--- src/rtl/hasti_uart_loader_pkg.sv ---
// Constants for the HASTI UART loader.
// hasti_constants holds the HASTI bus encodings shared with the rest of the SoC.
// pk_hasti_loader holds the loader's frame constants and its frame FSM state type.
// The checksum byte and its FSM state exist only when HASTI_LOADER_CHECKSUM_EN is defined.
package hasti_constants;
  localparam logic [1:0] HTRANS_IDLE   = 2'b00;
  localparam logic [1:0] HTRANS_NONSEQ = 2'b10;
  localparam logic [2:0] HSIZE_WORD    = 3'b010;
  localparam logic [2:0] HBURST_SINGLE = 3'b000;
  localparam logic       HRESP_OKAY    = 1'b0;
  localparam logic       HRESP_ERROR   = 1'b1;
endpackage

package pk_hasti_loader;
  localparam logic [7:0]  SYNC_BYTE    = 8'hA5;
  localparam logic [31:0] RELEASE_ADDR = 32'hFFFF_FFFF;

  typedef enum logic [2:0] {
    ST_IDLE    = 3'd0,
    ST_ADDR    = 3'd1,
    ST_DATA    = 3'd2,
`ifdef HASTI_LOADER_CHECKSUM_EN
    ST_CSUM    = 3'd3,
`endif
    ST_ADDR_PH = 3'd4,
    ST_DATA_PH = 3'd5
  } frame_state_t;
endpackage

--- src/rtl/hasti_uart_loader_if.sv ---
// HASTI initiator-side signal bundle with master and slave views.
interface if_hasti_master_io;
  logic [31:0] haddr;
  logic        hwrite;
  logic [2:0]  hsize;
  logic [2:0]  hburst;
  logic        hmastlock;
  logic [3:0]  hprot;
  logic [1:0]  htrans;
  logic [31:0] hwdata;
  logic [31:0] hrdata;
  logic        hready;
  logic        hresp;

  modport master (
    output haddr, hwrite, hsize, hburst, hmastlock, hprot, htrans, hwdata,
    input  hrdata, hready, hresp
  );

  modport slave (
    input  haddr, hwrite, hsize, hburst, hmastlock, hprot, htrans, hwdata,
    output hrdata, hready, hresp
  );
endinterface

--- src/rtl/hasti_uart_loader_uart_rx.sv ---
// 8N1 UART receiver: 2-FF synchroniser, mid-bit sampling, LSB-first assembly.
// valid pulses for one cycle with a good byte; frame_err pulses on a low stop bit.
module uart_rx #(
  parameter int DIVISOR = 173
) (
  input  logic       hclk,
  input  logic       hresetn,
  input  logic       rxd,
  output logic [7:0] data,
  output logic       valid,
  output logic       frame_err
);
  localparam int HALF = DIVISOR / 2;
  localparam int CW   = $clog2(DIVISOR + 1);

  localparam logic [1:0] RX_IDLE  = 2'd0;
  localparam logic [1:0] RX_START = 2'd1;
  localparam logic [1:0] RX_DATA  = 2'd2;
  localparam logic [1:0] RX_STOP  = 2'd3;

  logic          rx_s1_reg, rx_s2_reg, rx_prev_reg;
  logic [1:0]    state_reg;
  logic [CW-1:0] cnt_reg;
  logic [2:0]    bit_reg;
  logic [7:0]    shift_reg;

  // Bring the asynchronous line into hclk and keep one older sample for edge detection.
  always_ff @(posedge hclk) begin
    if (!hresetn) begin
      rx_s1_reg   <= 1'b1;
      rx_s2_reg   <= 1'b1;
      rx_prev_reg <= 1'b1;
    end else begin
      rx_s1_reg   <= rxd;
      rx_s2_reg   <= rx_s1_reg;
      rx_prev_reg <= rx_s2_reg;
    end
  end

  // Bit timing: half a bit to the start-bit centre, then one full bit per sample.
  always_ff @(posedge hclk) begin
    if (!hresetn) begin
      state_reg <= RX_IDLE;
      cnt_reg   <= '0;
      bit_reg   <= 3'd0;
      shift_reg <= 8'h00;
      data      <= 8'h00;
      valid     <= 1'b0;
      frame_err <= 1'b0;
    end else begin
      valid     <= 1'b0;
      frame_err <= 1'b0;
      case (state_reg)
        RX_IDLE: begin
          if (rx_prev_reg && !rx_s2_reg) begin
            state_reg <= RX_START;
            cnt_reg   <= '0;
          end
        end
        RX_START: begin
          if (cnt_reg == CW'(HALF - 1)) begin
            cnt_reg   <= '0;
            bit_reg   <= 3'd0;
            // A line that is high again at mid-start was only a glitch.
            state_reg <= rx_s2_reg ? RX_IDLE : RX_DATA;
          end else begin
            cnt_reg <= cnt_reg + 1'b1;
          end
        end
        RX_DATA: begin
          if (cnt_reg == CW'(DIVISOR - 1)) begin
            cnt_reg   <= '0;
            shift_reg <= {rx_s2_reg, shift_reg[7:1]};
            if (bit_reg == 3'd7) state_reg <= RX_STOP;
            else                 bit_reg   <= bit_reg + 3'd1;
          end else begin
            cnt_reg <= cnt_reg + 1'b1;
          end
        end
        default: begin
          if (cnt_reg == CW'(DIVISOR - 1)) begin
            cnt_reg   <= '0;
            state_reg <= RX_IDLE;
            if (rx_s2_reg) begin
              valid <= 1'b1;
              data  <= shift_reg;
            end else begin
              frame_err <= 1'b1;
            end
          end else begin
            cnt_reg <= cnt_reg + 1'b1;
          end
        end
      endcase
    end
  end
endmodule

--- src/rtl/hasti_uart_loader.sv ---
// HASTI master that turns UART write frames into single-word bus writes and
// holds the core in reset until a release frame (addr 0xFFFF_FFFF) arrives.
// Optional checksum byte: define HASTI_LOADER_CHECKSUM_EN.
module hasti_uart_loader
  import hasti_constants::*;
  import pk_hasti_loader::*;
#(
  parameter int CLK_FREQ = 20_000_000,
  parameter int BAUD     = 115200
) (
  input  logic               hclk,
  input  logic               hresetn,
  input  logic               rxd,
  if_hasti_master_io.master  bus,
  output logic               core_reset,
  output logic               busy,
  output logic               err
);
  localparam int DIVISOR = CLK_FREQ / BAUD;

  logic [7:0]   rx_data;
  logic         rx_valid, rx_frame_err;
  logic         buf_full_reg;
  logic [7:0]   buf_data_reg;
  frame_state_t state_reg;
  logic [1:0]   cnt_reg;
  logic [31:0]  addr_reg, data_reg, data_next;
  logic         rx_phase, consume, overflow, bus_err, csum_err, frame_end;
  logic         unused_hrdata;

  uart_rx #(.DIVISOR(DIVISOR)) u_rx (
    .hclk      (hclk),
    .hresetn   (hresetn),
    .rxd       (rxd),
    .data      (rx_data),
    .valid     (rx_valid),
    .frame_err (rx_frame_err)
  );

  assign bus.hsize     = HSIZE_WORD;
  assign bus.hburst    = HBURST_SINGLE;
  assign bus.hmastlock = 1'b0;
  assign bus.hprot     = 4'b0011;
  assign unused_hrdata = ^bus.hrdata;

  // Bytes are only taken while collecting a frame; bus phases leave the buffer parked.
  assign rx_phase  = (state_reg != ST_ADDR_PH) && (state_reg != ST_DATA_PH);
  assign consume   = buf_full_reg && rx_phase;
  assign overflow  = rx_valid && buf_full_reg && !consume;
  assign bus_err   = (state_reg == ST_DATA_PH) && bus.hready && (bus.hresp == HRESP_ERROR);
  assign data_next = {buf_data_reg, data_reg[31:8]};

`ifdef HASTI_LOADER_CHECKSUM_EN
  logic [7:0] csum_reg;
  assign frame_end = consume && (state_reg == ST_CSUM) && (buf_data_reg == csum_reg);
  assign csum_err  = consume && (state_reg == ST_CSUM) && (buf_data_reg != csum_reg);
`else
  assign frame_end = consume && (state_reg == ST_DATA) && (cnt_reg == 2'd3);
  assign csum_err  = 1'b0;
`endif

  // One-entry byte buffer; a byte landing on a full buffer is lost.
  always_ff @(posedge hclk) begin
    if (!hresetn) begin
      buf_full_reg <= 1'b0;
      buf_data_reg <= 8'h00;
    end else if (rx_valid && (!buf_full_reg || consume)) begin
      buf_full_reg <= 1'b1;
      buf_data_reg <= rx_data;
    end else if (consume) begin
      buf_full_reg <= 1'b0;
    end
  end

  // Sticky error flag collecting every fault source.
  always_ff @(posedge hclk) begin
    if (!hresetn) err <= 1'b0;
    else          err <= err | rx_frame_err | overflow | bus_err | csum_err;
  end

  // Frame FSM: gather sync/addr/data bytes, then run one address + data phase.
  always_ff @(posedge hclk) begin
    if (!hresetn) begin
      state_reg   <= ST_IDLE;
      cnt_reg     <= 2'd0;
      addr_reg    <= 32'h0;
      data_reg    <= 32'h0;
      busy        <= 1'b0;
      core_reset  <= 1'b1;
      bus.htrans  <= HTRANS_IDLE;
      bus.haddr   <= 32'h0;
      bus.hwrite  <= 1'b0;
      bus.hwdata  <= 32'h0;
`ifdef HASTI_LOADER_CHECKSUM_EN
      csum_reg    <= 8'h00;
`endif
    end else if (rx_frame_err && rx_phase) begin
      // A framing error abandons a partly received frame; bus phases always finish.
      state_reg <= ST_IDLE;
      busy      <= 1'b0;
    end else begin
      case (state_reg)
        ST_IDLE: begin
          if (consume && buf_data_reg == SYNC_BYTE) begin
            state_reg <= ST_ADDR;
            busy      <= 1'b1;
            cnt_reg   <= 2'd0;
`ifdef HASTI_LOADER_CHECKSUM_EN
            csum_reg  <= 8'h00;
`endif
          end
        end
        ST_ADDR: begin
          if (consume) begin
            addr_reg <= {buf_data_reg, addr_reg[31:8]};
            cnt_reg  <= cnt_reg + 2'd1;
`ifdef HASTI_LOADER_CHECKSUM_EN
            csum_reg <= csum_reg ^ buf_data_reg;
`endif
            if (cnt_reg == 2'd3) state_reg <= ST_DATA;
          end
        end
        ST_DATA: begin
          if (consume) begin
            data_reg <= data_next;
            cnt_reg  <= cnt_reg + 2'd1;
`ifdef HASTI_LOADER_CHECKSUM_EN
            csum_reg <= csum_reg ^ buf_data_reg;
            if (cnt_reg == 2'd3) state_reg <= ST_CSUM;
`endif
          end
        end
`ifdef HASTI_LOADER_CHECKSUM_EN
        ST_CSUM: begin
          if (csum_err) begin
            state_reg <= ST_IDLE;
            busy      <= 1'b0;
          end
        end
`endif
        ST_ADDR_PH: begin
          if (bus.hready) begin
            state_reg  <= ST_DATA_PH;
            bus.htrans <= HTRANS_IDLE;
            bus.hwrite <= 1'b0;
            bus.hwdata <= data_reg;
          end
        end
        ST_DATA_PH: begin
          if (bus.hready) begin
            state_reg <= ST_IDLE;
            busy      <= 1'b0;
          end
        end
        default: state_reg <= ST_IDLE;
      endcase

      // Completed frame: release the core, or launch the write (overrides the case).
      if (frame_end) begin
        if (addr_reg == RELEASE_ADDR) begin
          core_reset <= 1'b0;
          state_reg  <= ST_IDLE;
          busy       <= 1'b0;
        end else begin
          state_reg  <= ST_ADDR_PH;
          bus.htrans <= HTRANS_NONSEQ;
          bus.hwrite <= 1'b1;
          bus.haddr  <= {addr_reg[31:2], 2'b00};
        end
      end
    end
  end
endmodule

--- src/flat_wrapper.sv ---
// flat-port wrapper written by rule: the top's interface ports become plain ports
module hasti_uart_loader_flat import hasti_constants::*; import pk_hasti_loader::*;
#(
  parameter int CLK_FREQ = 20_000_000,
  parameter int BAUD     = 115200
)
  (hclk, hresetn, rxd, core_reset, busy, err, bus_haddr, bus_hwrite, bus_hsize, bus_hburst, bus_hmastlock, bus_hprot, bus_htrans, bus_hwdata, bus_hrdata, bus_hready, bus_hresp);
  if_hasti_master_io bus_i ();
  input  logic hclk;
  input  logic hresetn;
  input  logic rxd;
  output logic core_reset;
  output logic busy;
  output logic err;
  output wire logic [$bits(bus_i.haddr)-1:0] bus_haddr;
  output wire logic [$bits(bus_i.hwrite)-1:0] bus_hwrite;
  output wire logic [$bits(bus_i.hsize)-1:0] bus_hsize;
  output wire logic [$bits(bus_i.hburst)-1:0] bus_hburst;
  output wire logic [$bits(bus_i.hmastlock)-1:0] bus_hmastlock;
  output wire logic [$bits(bus_i.hprot)-1:0] bus_hprot;
  output wire logic [$bits(bus_i.htrans)-1:0] bus_htrans;
  output wire logic [$bits(bus_i.hwdata)-1:0] bus_hwdata;
  input wire logic [$bits(bus_i.hrdata)-1:0] bus_hrdata;
  input wire logic [$bits(bus_i.hready)-1:0] bus_hready;
  input wire logic [$bits(bus_i.hresp)-1:0] bus_hresp;
  assign bus_haddr = bus_i.haddr;
  assign bus_hwrite = bus_i.hwrite;
  assign bus_hsize = bus_i.hsize;
  assign bus_hburst = bus_i.hburst;
  assign bus_hmastlock = bus_i.hmastlock;
  assign bus_hprot = bus_i.hprot;
  assign bus_htrans = bus_i.htrans;
  assign bus_hwdata = bus_i.hwdata;
  assign bus_i.hrdata = bus_hrdata;
  assign bus_i.hready = bus_hready;
  assign bus_i.hresp = bus_hresp;
  hasti_uart_loader #(.CLK_FREQ(CLK_FREQ), .BAUD(BAUD)) u_core (.hclk(hclk), .hresetn(hresetn), .rxd(rxd), .bus(bus_i), .core_reset(core_reset), .busy(busy), .err(err));
endmodule
--- config.mk ---
export PLATFORM = asap7
export DESIGN_NAME = hasti_uart_loader_flat
export DESIGN_NICKNAME = d
export VERILOG_FILES = /design/src/rtl/hasti_uart_loader_pkg.sv /design/src/rtl/hasti_uart_loader_if.sv /design/src/rtl/hasti_uart_loader_uart_rx.sv /design/src/rtl/hasti_uart_loader.sv /design/src/flat_wrapper.sv
export SDC_FILE = /design/constraint.sdc
export NUM_CORES = 1
export LEC_CHECK = 0
export BUFFER_PORTS_ARGS = -buffer_cell BUFx2_ASAP7_75t_R
export CAP_MARGIN = 20
export CORE_ASPECT_RATIO = 0.8
export CORE_UTILIZATION = 35
export CORNER = WC
export DETAILED_ROUTE_END_ITERATION = 10
export SYNTH_ARGS = -nofsm -noshare
export SYNTH_HDL_FRONTEND = slang
export SYNTH_SLANG_ARGS = --single-unit
--- constraint.sdc ---
# times in ps, capacitances in fF
create_clock -name hclk -period 570 [get_ports hclk]
set_input_delay 114 -clock hclk [delete_from_list [all_inputs] [get_ports hclk]]
set_output_delay 114 -clock hclk [all_outputs]
set_load 5 [all_outputs]
--- asap7_excerpts/config.mk ---
# From asap7/config.mk (excerpt)
# The design's config.mk overrides what is set with ?=.
export DONT_USE_CELLS          = *x1p*_ASAP7* *xp*_ASAP7*
export DONT_USE_CELLS          += SDF* ICG*
export MIN_ROUTING_LAYER       ?= M2
export MIN_CLK_ROUTING_LAYER   ?= M4
export MAX_ROUTING_LAYER       ?= M7
--- asap7_excerpts/tech.lef ---
# From asap7/lef/asap7_tech_1x_201209.lef (excerpt)
LAYER M2
  TYPE ROUTING ;
  DIRECTION HORIZONTAL ;
  WIDTH 0.018 ;
  PITCH 0.045 0.036 ;
END M2
LAYER M3
  TYPE ROUTING ;
  DIRECTION VERTICAL ;
  PITCH 0.036 ;
  WIDTH 0.018 ;
END M3
LAYER M4
  TYPE ROUTING ;
  DIRECTION HORIZONTAL ;
  PITCH 0.048 ;
  WIDTH 0.024 ;
END M4
LAYER M5
  TYPE ROUTING ;
  DIRECTION VERTICAL ;
  PITCH 0.048 ;
  WIDTH 0.024 ;
END M5
LAYER M6
  TYPE ROUTING ;
  DIRECTION HORIZONTAL ;
  PITCH 0.064 ;
  WIDTH 0.032 ;
END M6
LAYER M7
  TYPE ROUTING ;
  DIRECTION VERTICAL ;
  PITCH 0.064 ;
  WIDTH 0.032 ;
  TYPE ROUTING ;
  DIRECTION VERTICAL ;
END M7
# From asap7/lef/asap7sc7p5t_28_R_1x_220121a.lef (excerpt)
SITE asap7sc7p5t
  CLASS CORE ;
  SIZE 0.054 BY 0.270 ;
END asap7sc7p5t
--- asap7_excerpts/setRC.tcl ---
# From asap7/setRC.tcl (excerpt)
# Resistance in kohm and capacitance in fF, per um of wire. Final timing uses extracted values instead.
set_layer_rc -layer M2 -resistance 4.62311E-02 -capacitance 1.84542E-01
set_layer_rc -layer M3 -resistance 3.63251E-02 -capacitance 1.53955E-01
set_layer_rc -layer M4 -resistance 2.03083E-02 -capacitance 1.89434E-01
set_layer_rc -layer M5 -resistance 1.93005E-02 -capacitance 1.71593E-01
set_layer_rc -layer M6 -resistance 1.18619E-02 -capacitance 1.76146E-01
set_layer_rc -layer M7 -resistance 1.25311E-02 -capacitance 1.47030E-01
set_wire_rc -signal -resistance 3.23151E-02 -capacitance 1.73323E-01
set_wire_rc -clock -resistance 5.13971E-02 -capacitance 1.44549E-01
--- asap7_excerpts/cells.lib ---
/* An excerpt, not the whole library; the values are those that the flow read. Cells: for some kinds
   of gate, the type with the most total area after synthesis of the first run. Some cells of the
   worst setup path after synthesis of the first run are included. Some of that path's arcs have
   their delay table, in full. Further tables are examples, with their first few index points only.
   All files have the units and conditions of the first. Other cells, attributes and tables are
   omitted. */
/* asap7/lib/NLDM/asap7sc7p5t_AO_RVT_SS_nldm_211120.lib.gz */
library (asap7sc7p5t_AO_RVT_SS_nldm_211120) {
  delay_model : table_lookup;
  capacitive_load_unit (1,ff);
  leakage_power_unit : "1pW";
  time_unit : "1ps";
  voltage_unit : "1V";
  nom_temperature : 100;
  nom_voltage : 0.63;
  operating_conditions (PVT_0P63V_100C) {
    process : 1;
    temperature : 100;
    voltage : 0.63;
  }
  lu_table_template (delay_template_7x7_x1) {
    variable_1 : input_net_transition;
    variable_2 : total_output_net_capacitance;
  }
  cell (AO211x2_ASAP7_75t_R) {
    area : 0.23328;
    pin (Y) {
      direction : output;
      function : "(A1 * A2) + (B) + (C)";
      timing () {
        related_pin : "A2";
        timing_sense : positive_unate;
        timing_type : combinational;
        cell_rise (delay_template_7x7_x1) {
          index_1 ("5, 10, 20, 40, 80, 160, 320");
          index_2 ("1.44, 2.88, 5.76, 11.52, 23.04, 46.08, 92.16");
          values ( \
            "38.1186, 44.2574, 54.8526, 74.139, 111.512, 185.577, 333.31", \
            "39.3953, 45.5726, 56.1355, 75.4286, 112.796, 186.873, 334.594", \
            "41.9347, 48.1378, 58.6712, 77.9808, 115.346, 189.43, 337.153", \
            "47.1299, 53.3568, 63.8, 83.1844, 120.535, 194.604, 342.32", \
            "56.5513, 62.8309, 73.4532, 92.7433, 130.134, 204.221, 351.945", \
            "71.5245, 78.0369, 88.9142, 108.304, 145.817, 219.954, 367.671", \
            "94.7342, 101.806, 113.044, 132.874, 170.479, 244.728, 392.564" \
          );
        }
      }
    }
    pin (A1) {
      direction : input;
      capacitance : 0.843544;
    }
    pin (A2) {
      direction : input;
      capacitance : 0.793978;
    }
    pin (B) {
      direction : input;
      capacitance : 0.768002;
    }
    pin (C) {
      direction : input;
      capacitance : 0.807729;
    }
  }
}
/* asap7/lib/NLDM/asap7sc7p5t_INVBUF_RVT_SS_nldm_220122.lib.gz */
library (asap7sc7p5t_INVBUF_RVT_SS_nldm_211120) {
  lu_table_template (delay_template_7x7_x1) {
    variable_1 : input_net_transition;
    variable_2 : total_output_net_capacitance;
  }
  cell (BUFx2_ASAP7_75t_R) {
    area : 0.0729;
    leakage_power () {
      value : 1885.9;
    }
    pin (Y) {
      direction : output;
      function : "A";
      timing () {
        related_pin : "A";
        timing_sense : positive_unate;
        timing_type : combinational;
        cell_rise (delay_template_7x7_x1) {
          index_1 ("5, 10, 20, 40, 80, 160, 320");
          index_2 ("1.44, 2.88, 5.76, 11.52, 23.04, 46.08, 92.16");
          values ( \
            "24.4071, 29.7048, 39.3654, 58.0474, 95.0163, 168.819, 316.285", \
            "26.3042, 31.6256, 41.1868, 59.9505, 96.839, 170.67, 318.201", \
            "29.897, 35.1704, 44.8399, 63.53, 100.531, 174.337, 321.807", \
            "36.702, 41.9959, 51.6744, 70.2806, 107.291, 181.112, 328.579", \
            "46.8935, 52.3365, 62.1418, 80.8792, 117.768, 191.583, 339.081", \
            "60.9308, 66.7068, 76.5867, 95.437, 132.318, 205.994, 353.48", \
            "79.8397, 86.3696, 96.8407, 115.442, 152.355, 226.391, 373.977" \
          );
        }
      }
    }
    pin (A) {
      direction : input;
      capacitance : 0.5065;
    }
  }
}
/* asap7/lib/NLDM/asap7sc7p5t_OA_RVT_SS_nldm_211120.lib.gz */
library (asap7sc7p5t_OA_RVT_SS_nldm_211120) {
  cell (OA211x2_ASAP7_75t_R) {
    area : 0.11664;
    leakage_power () {
      value : 2244.72;
    }
    pin (Y) {
      direction : output;
      function : "(A1 * B * C) + (A2 * B * C)";
    }
    pin (A1) {
      direction : input;
      capacitance : 0.452518;
    }
    pin (A2) {
      direction : input;
      capacitance : 0.481403;
    }
    pin (B) {
      direction : input;
      capacitance : 0.364942;
    }
    pin (C) {
      direction : input;
      capacitance : 0.375156;
    }
  }
}
/* asap7/lib/NLDM/asap7sc7p5t_SEQ_RVT_SS_nldm_220123.lib */
library (asap7sc7p5t_SEQ_RVT_SS_nldm_220123) {
  power_lut_template (passive_power_template_7x1) {
    variable_1 : input_transition_time;
  }
  cell (DFFHQNx1_ASAP7_75t_R) {
    area : 0.2916;
    leakage_power () {
      value : 3148.24;
    }
    pin (QN) {
      direction : output;
      function : "IQN";
    }
    pin (CLK) {
      direction : input;
      capacitance : 0.446638;
      internal_power () {
        when : "(!D * !QN)";
        fall_power (passive_power_template_7x1) {
          index_1 ("5, 10, 20");
          values ( \
            "0.451302, 0.449199, 0.445102" \
          );
        }
      }
    }
    pin (D) {
      direction : input;
      capacitance : 0.524726;
    }
    ff (IQN,IQNN) {
      clocked_on : "CLK";
      next_state : "!D";
    }
  }
}
/* asap7/lib/NLDM/asap7sc7p5t_SIMPLE_RVT_SS_nldm_211120.lib.gz */
library (asap7sc7p5t_SIMPLE_RVT_SS_nldm_211120) {
  lu_table_template (delay_template_7x7_x1) {
    variable_1 : input_net_transition;
    variable_2 : total_output_net_capacitance;
  }
  cell (NAND2x1_ASAP7_75t_R) {
    area : 0.08748;
    leakage_power () {
      value : 1019.9;
    }
    pin (Y) {
      direction : output;
      function : "(!A) + (!B)";
    }
    pin (A) {
      direction : input;
      capacitance : 0.924899;
    }
    pin (B) {
      direction : input;
      capacitance : 0.924444;
    }
  }
  cell (OR4x1_ASAP7_75t_R) {
    area : 0.10206;
    pin (Y) {
      direction : output;
      function : "(A) + (B) + (C) + (D)";
      timing () {
        related_pin : "D";
        timing_sense : positive_unate;
        timing_type : combinational;
        cell_fall (delay_template_7x7_x1) {
          index_1 ("5, 10, 20, 40, 80, 160, 320");
          index_2 ("0.72, 1.44, 2.88, 5.76, 11.52, 23.04, 46.08");
          values ( \
            "56.8821, 63.1783, 73.3117, 90.016, 119.582, 175.923, 287.422", \
            "57.9101, 64.2198, 74.318, 91.0416, 120.609, 176.954, 288.462", \
            "59.705, 66.0229, 76.118, 92.8381, 122.403, 178.752, 290.258", \
            "62.8918, 69.2171, 79.3043, 96.0238, 125.631, 181.93, 293.455", \
            "68.3739, 74.7798, 84.9038, 101.72, 131.353, 187.615, 299.114", \
            "75.2236, 81.9544, 92.5313, 109.861, 140.027, 196.596, 308.073", \
            "85.4376, 92.6479, 103.887, 121.816, 152.666, 209.758, 321.758" \
          );
        }
      }
    }
    pin (A) {
      direction : input;
      capacitance : 0.553988;
    }
    pin (B) {
      direction : input;
      capacitance : 0.50988;
    }
    pin (C) {
      direction : input;
      capacitance : 0.505853;
    }
    pin (D) {
      direction : input;
      capacitance : 0.524946;
    }
  }
}
# Word-level counts from Yosys, hierarchy flattened
# Index checks and enable logic that the tools add are counted.
# W data, S select, Z words.
# word_totals
ff_bits,180
input_bits,37
out_inout_bits,81
word_cells,141
# op_classes
add_sub_neg,3
n_eq_ne,27
n_mux,43
bitwise_logic,8
n_reduce_logical,37
# ops
operator,n
$eq A32 B32 Y1 const B,1
$mux W3,10
$mux W2,12
$mux W8,3
$reduce_and A3 Y1,6
$eq A8 B8 Y1 const B,2
$pmux W8 S2,1
$pmux W3 S5,1
$logic_and A1 B1 Y1,12
$mux W1,12
$ne A2 B2 Y1 const B,5
$eq A3 B3 Y1 const B,3
$ne A3 B1 Y1 const B,3
$add A8 B1 Y8 const B,1
$eq A8 B7 Y1 const B,1
$reduce_and A4 Y1,2
$ne A2 B1 Y1 const B,3
$ne A3 B2 Y1 const B,2
$ne A3 B3 Y1 const B,2
$pmux W2 S3,1
$pmux W3 S2,1
$reduce_and A6 Y1,1
$reduce_bool A2 Y1,3
$not A1 Y1,5
other kinds (19),25

# Logic depth before layout (Yosys ltp)
# Gate-level depths: netlist of the first run.
# logic_depth
depth_word,8
mapped_depth,8
ltp_nobuf,5

# Hierarchy
# A second synthesis of the first run with hierarchy kept.
# unflattened
cells_unflattened,1024
area_unflattened_um2,125.825
# modules_own_cells
mod,instances,cells_each,area_per_inst_um2,seq_area_each_um2
hasti_uart_loader,1,825,100.573,42.574
uart_rx,1,199,25.253,9.914

# Worst setup path after synthesis of the first run
# OpenSTA, ideal clock, no wires.
# synth_path
path_type,register to register
from,register u_core.addr_reg[14]
to,"register, netlist name u_core.bus.haddr[24]"
arrival_ps,427.2
required_time_ps,543.1
setup_slack_ps,115.9
path_stages_with_launch,8
period_less_slack_ps,454.1
cell_sequence,DFFHQNx1 > OR4x1 > OR5x1 > NOR2x2 > BUFx2 > AO211x2 > OA211x2 > BUFx6f
# synth_between
elab_chain_cells,3
# synth_lines
element,line_no,source
from (decl),hasti_uart_loader.sv:27,"logic [31:0] addr_reg, data_reg, data_next;"
from (signal assigned),hasti_uart_loader.sv:115,"addr_reg <= {buf_data_reg, addr_reg[31:8]};"
$eq A32 B32 Y1,hasti_uart_loader.sv:160,if (addr_reg == RELEASE_ADDR) begin
$not A1 Y1 (no line),n/a,
$reduce_and A3 Y1 (no line),n/a,
# No other way between the ends.
# A chain may end at the register's enable or synchronous reset.

# Final worst setup path of the first run
# layout_path
from,register u_core.addr_reg[19]
to,"register, netlist name u_core.bus.haddr[23]"
# layout_between
elab_chain_cells,3
# layout_lines
element,line_no
$eq A32 B32 Y1,hasti_uart_loader.sv:160
$not A1 Y1 (no line),n/a
$reduce_and A3 Y1 (no line),n/a
# No other way between the ends.

# Cells and area after synthesis of the first run, for the excerpt's cell types
# synth_cells_by_type
cell_type,n,area_um2
DFFHQNx1,180,52.488
OA211x2,154,17.963
BUFx2,183,13.341
NAND2x1,131,11.460
AO211x2,31,7.232
OR4x1,17,1.735
other types (28),331,25.384
total,1027,129.602

# Slew, load and delay along the worst setup path after synthesis of the first run
# OpenSTA, ideal clock, no wires.
# synth_path_start
path_type,register to register
launch_clock_arrival_ps,0.0
# synth_arcs
cell_type,pins,edges,input_transition_ps,fanout,load_cap_fF,cell_delay_ps
DFFHQNx1,CLK->QN,rise->fall,0.0,3,2.00,80.5
OR4x1,D->Y,fall->fall,45.8,1,0.47,61.5
OR5x1,E->Y,fall->fall,20.0,1,1.81,83.7
NOR2x2,A->Y,fall->rise,38.0,7,4.94,34.1
BUFx2,A->Y,rise->rise,46.7,10,7.08,57.7
AO211x2,A2->Y,rise->rise,55.8,1,0.36,46.2
OA211x2,B->Y,rise->rise,14.3,1,1.12,39.9
BUFx6f,A->Y,rise->rise,22.0,1,0.52,23.7
# synth_capture
arrival_ps,427.2
required_time_ps,543.1
setup_slack_ps,115.9

==> reports/summary.txt, run 1 <==
Outcome: finished clean
Synth area leader: DFFHQNx1
HPWL after detailed placement: 1460 um
Cells after Synth: 1,027
Fin. Hold Viols: 0
Port Buffers: 72
Post-Syn Area: 130 um2
Design area: 131 um2
Max Cap Viol: 0
WS Path Type: flip-flop to flip-flop
#FFs+latches synth: 180
First-pass GRT wire length: 3300 um
Worst Hold Margin: 32.9 ps
Inserted Diodes: 0
Final Non-Filler Cells: 1,060
Nets@finish: 958
Grt total ovfl: 0
Critical Path Start: u_core.addr_reg[19]
Sequential share of the synthesized area: 40.5%
RePlAce Congestion: 0.529
Sum of negative setup slack: 0 ps
Multi-input gate area: 50.6 um2
Max_slew headroom: 23.1%
Post-cts repair resize count: 0
Worst setup SP type: flip-flop
Largest net degree at the start of global routing: 65
Worst EP arrival: 604 ps
Clk Latency, worst-skew pair: 116 ps
Avg Vias per Cell: 6.82
Post-place setup slack: 76.6 ps
Post-route ant nets: 0
TritonCTS buffer count: 17
Residual DRC: 0
Final Skew: 9.84 ps
CTS Hold Bufs: 0
Core Box Area: 365 um2
# fillers: 1,683
Worst hold path type: input pin to flip-flop
CTS tree: done
Fin crit share: 88.0%
Most area-consuming cells after synthesis: DFFHQNx1 (40%), OA211x2 (14%), BUFx2 (10%)
TritonCTS Sinks: 180
Root Driver: BUFx8
Kind of end point of the critical path: flip-flop
Final setup fails: 0
Die height: 19.2 um
Power Density: 5090 nW/um2
Final worst setup slack: 68.2 ps
Worst path required time: 672 ps
CTS H-tree lvls: 4
Initial Util: 35.5%
Fmax: 1.99 GHz
Die ar.: 452 um2
Placement Cell Area: 122 um2
P&R area growth vs syn: 1.30%
RSZ-0062 raised after global routing: no
GR Util All Layers: 5.70%
Share of post-route cells with drive strength above 1: 36.5%
Worst Max-Slew Pin Slew: 246 ps
I/O Pins: 118
LEAKAGE: 1790 nW
R2r startpoint: u_core.addr_reg[19]
DR vias: 7,234
Iteration-0 DRC Markers: 258
TritonRoute pass-1 iters: 4
Worst-path clk slew: 23 ps
Post-CTS Setup Repair Bufs: 0
CTS max path bufs: 2
Minimum clock period: 502 ps
Max VDD drop: 2.49 mV
Number of synthesis warnings: 1
Syn_area_per_cell: 0.126 um2
Hold_sp: rxd
Placed cells: 1,028
Largest fanout on the critical path: 25
Yosys top cell area share: 40.5%
Rows: 63
Yosys cell types: 34
Number of global-route vias before repair: 6,445
Detailed Route WL: 2110 um
Wire per inst: 1.99 um
Sequential cell area: 52.5 um2
Max Slew Vio Count: 0
Die Span X: 23.5 um
-- layout by cell type, fill, tap and decap left out, types with 4 or more instances in the layout --
| cell | count |
|---|---|
| BUFx2 | 80 |
| AND3x1 | 11 |
| OA21x2 | 10 |
| OAI21x1 | 6 |
| TIELOx1 | 10 |
| OR3x1 | 8 |
| INVx1 | 172 |
| AO21x1 | 11 |
| OA211x2 | 154 |
| AOI21x1 | 8 |
| AND5x1 | 6 |
| NAND2x1 | 131 |
| AO211x2 | 31 |
| NOR2x1 | 9 |
| AND2x2 | 12 |
| OR2x2 | 4 |
| DFFHQNx1 | 180 |
| AND4x1 | 7 |
| OR4x1 | 17 |
| BUFx16f | 16 |
| CKINVDCx8 | 4 |
| BUFx6f | 4 |
| OR5x1 | 7 |
-- path summary, 6_finish.rpt --
kind,endpoint,slack [ps],cells after the start
setup / recovery,u_core.bus.haddr[23],68,6
hold / removal,u_core.u_rx.rx_s1_reg,33,2
setup reg to reg,u_core.bus.haddr[23],68,6
hold reg to reg,u_core.u_rx.rx_s2_reg,67,1
-- cell type report --
class / count / area share, %
tie: 13 / 0.433
tap: 126 / 2.80
multi-input combinational: 447 / 38.5
clock inverter: 11 / 2.24
inverter: 173 / 5.79
clock buffer: 21 / 4.95
timing repair buffer: 89 / 5.26
sequential: 180 / 40.0
-- through the flow --
stage / power [mW] / util, %
CTS: 0.671 / 36.0
detailed placement: 0.332 / 33.4
finish: 0.668 / 36.0
global placement: 0.332 / 33.4
floorplan: 0.332 / -
global route: 0.684 / 36.0
-- critical path: stages, from the launching register on --
cell and delay, ps:
DFFHQNx1 93, OR4x1 63, OR5x1 88, NOR2x2 60
AOI21x1 34, BUFx2 76, OA211x2 71
-- cells in the mapped netlist --
library cell and number:
AND2x2 12, AND3x1 11, AND4x1 7, AND5x1 6, AO211x2 31, AO21x1 11
AO221x1 1, AO32x1 1, AOI211x1 2, AOI21x1 8, BUFx2 183, BUFx3 10
BUFx4f 2, BUFx6f 30, DFFHQNx1 180, INVx1 172, INVx3 1, NAND2x1 131
NAND3x1 2, NOR2x1 9, NOR2x2 2, NOR3x1 1, OA211x2 154, OA21x2 10
OA31x2 3, OAI21x1 6, OR2x2 4, OR3x1 8, OR4x1 17, OR5x1 7
TIEHIx1 1, TIELOx1 1, XNOR2x2 2, XOR2x2 1
-- per-layer routing --
metal,global-route usage (%),up-vias,wire [um]
M7,0,-,0
M3,9.06,279,857
M4,2.14,68,136
M6,0,0,0
M5,1.72,0,56
M2,15.3,3890,1060
M1,-,2997,-
-- logic make-up (layout without fill, tap and decap cells) --
| group | Yosys count | count (layout) | synth area share, % |
|---|---|---|---|
| xor gates and xnor gates | 3 | 3 | 0.371 |
| AOI/OAI and AO/OA | 227 | 227 | 23.2 |
| and+or+nand+nor | 217 | 217 | 15.5 |
| DFF | 180 | 180 | 40.5 |
| other | 2 | 13 | 0.0675 |
| buffers and inverters | 398 | 294 | 20.4 |
-- where the power goes --
| part | total, mW | internal, mW | switching, mW | leakage, nW |
|---|---|---|---|---|
| clock | 0.345 | 0.206 | 0.139 | 168 |
| combinational | 0.0231 | 0.00701 | 0.0149 | 1170 |
| sequential | 0.299 | 0.297 | 0.00201 | 454 |
(Power assumes the default switching activity.)
==> inputs of run 2 (changes only) <==
CELL_PAD_IN_SITES_DETAIL_PLACEMENT = 0   (was unset)
CELL_PAD_IN_SITES_GLOBAL_PLACEMENT = 1   (was unset)
PLACE_DENSITY_LB_ADDON = 0.1   (was unset)
==> reports/summary.txt, run 2 (synthesis results as in run 1) <==
Routed wl M3: 903 um
WS Path Type: flip-flop to flip-flop
Most common cell after layout, fill and taps aside: DFFHQNx1
Worst EP arrival: 596 ps
Share of post-route cells with drive strength above 1: 36.6%
Final setup fails: 0
GR Util All Layers: 6.13%
Minimum clock period: 505 ps
TritonCTS Sinks: 180
Hold_sp: rxd
# fillers: 1,780
Largest fanout on the critical path: 30
M4 routed wirelength: 102 um
Rows: 63
Core Box Area: 365 um2
Final core occ: 35.7%
Port Buffers: 72
Sequential cell area: 52.5 um2
Avg Vias per Cell: 6.76
Reg2reg end: u_core.bus.haddr[2]
Inserted Diodes: 0
Largest net degree at the start of global routing: 65
Sum of negative setup slack: 0 ps
Outcome: finished clean
Max VDD drop: 2.73 mV
Fin. Hold Viols: 0
R2r startpoint: u_core.state_reg[2]
Number of global-route vias before repair: 6,642
Final Total Pwr: 0.678 mW
Fin crit share: 88.6%
Grt total ovfl: 0
DR vias: 7,170
Post-cts repair resize count: 0
First-pass GRT wire length: 3500 um
RePlAce Congestion: 0.511
Worst setup SP type: flip-flop
Post-route ant nets: 0
Residual DRC: 0
Die Span X: 23.5 um
Kind of end point of the critical path: flip-flop
Max Slew Vio Count: 0
Initial Util: 35.5%
Multi-input gate area: 50.6 um2
Critical Path Start: u_core.state_reg[2]
CTS tree: done
Worst Max-Slew Pin Slew: 227 ps
Routed length on M2: 1170 um
Worst path required time: 661 ps
R2r worst-path depth: 6
Fmax: 1.98 GHz
Post-CTS Setup Repair Bufs: 0
TritonCTS buffer count: 17
CTS Hold Bufs: 0
CTS H-tree lvls: 4
Detailed Route WL: 2230 um
Hold Path Sink: u_core.u_rx.rx_s1_reg
Hold depth: 2
Worst Hold Margin: 34.9 ps
Wire per inst: 2.10 um
R2R Setup Slk: 65 ps
Root Driver: BUFx8
Placed cells: 1,029
Most frequent cells in the layout: DFFHQNx1 (180), INVx1 (172), OA211x2 (154), NAND2x1 (131), BUFx2 (82)
Final Skew: 8.74 ps
Final Non-Filler Cells: 1,061
P&R area growth vs syn: 0.349%
I/O Pins: 118
Die height: 19.2 um
Worst hold path type: input pin to flip-flop
CTS max path bufs: 2
HPWL after detailed placement: 1530 um
Worst-path clk slew: 20 ps
Power Density: 5210 nW/um2
Nets@finish: 959
LEAKAGE: 1800 nW
Die ar.: 452 um2
RSZ-0062 raised after global routing: no
Iteration-0 DRC Markers: 187
Max_slew headroom: 29.0%
Clk Latency, worst-skew pair: 116 ps
Max Cap Viol: 0
TritonRoute pass-1 iters: 3
## run 2: changes by cell type in the layout (fill, tap and decap cells not counted), sizes merged
cell / before / now
INV: 176 / 179
BUF: 110 / 116
CKINVDC: 8 / 0
## run 2: layout make-up
type | count | area share (%)
Tap cell | 126 | 2.83
Clock inverter | 6 | 0.415
Multi-Input combinational cell | 447 | 38.9
Inverter | 173 | 5.84
Sequential cell | 180 | 40.4
Timing Repair Buffer | 90 | 5.34
Tie cell | 13 | 0.437
Clock buffer | 26 | 5.87
## run 2: where the power goes
group / internal [mW] / switching (mW) / leakage (nW)
sequential: 0.297 / 0.00181 / 454
combinational: 0.00720 / 0.0153 / 1170
clock: 0.230 / 0.125 / 175
total: 0.534 / 0.142 / 1800
## run 2: through the flow
step | setup slack [ps] | instance area, um2
final | 65.2 | 130
after CTS | 68.3 | 130
after floorplan | 116 | 130
after global placement | 65.1 | 122
after global routing | 49.8 | 130
after detailed placement | 67.1 | 122
## run 2: critical path: stages (launching register included)
cell and delay [ps]:
DFFHQNx1 119, INVx1 59, AO21x1 59, NAND2x1 31, BUFx3 83, AO211x2 71, OA211x2 38
## run 2: worst max-delay path by stage
stage	endpoint	slack [ps]
floorplan	u_core.bus.haddr[24]	116
global placement	u_core.bus.haddr[8]	65
detailed placement	u_core.bus.haddr[10]	67
CTS	u_core.bus.haddr[8]	68
global route	u_core.bus.haddr[8]	50
finish	u_core.bus.haddr[2]	65
## run 2: per-layer routing
metal  part of all wire, %  vias to the layer above  GRT usage, %
M1                       -                     2999             -
M7                       0                        -             0
M6                       0                        0             0
M5                     2.5                        0          1.65
M4                     4.6                       76          2.31
M2                      52                     3902          16.4
M3                      41                      193          9.96
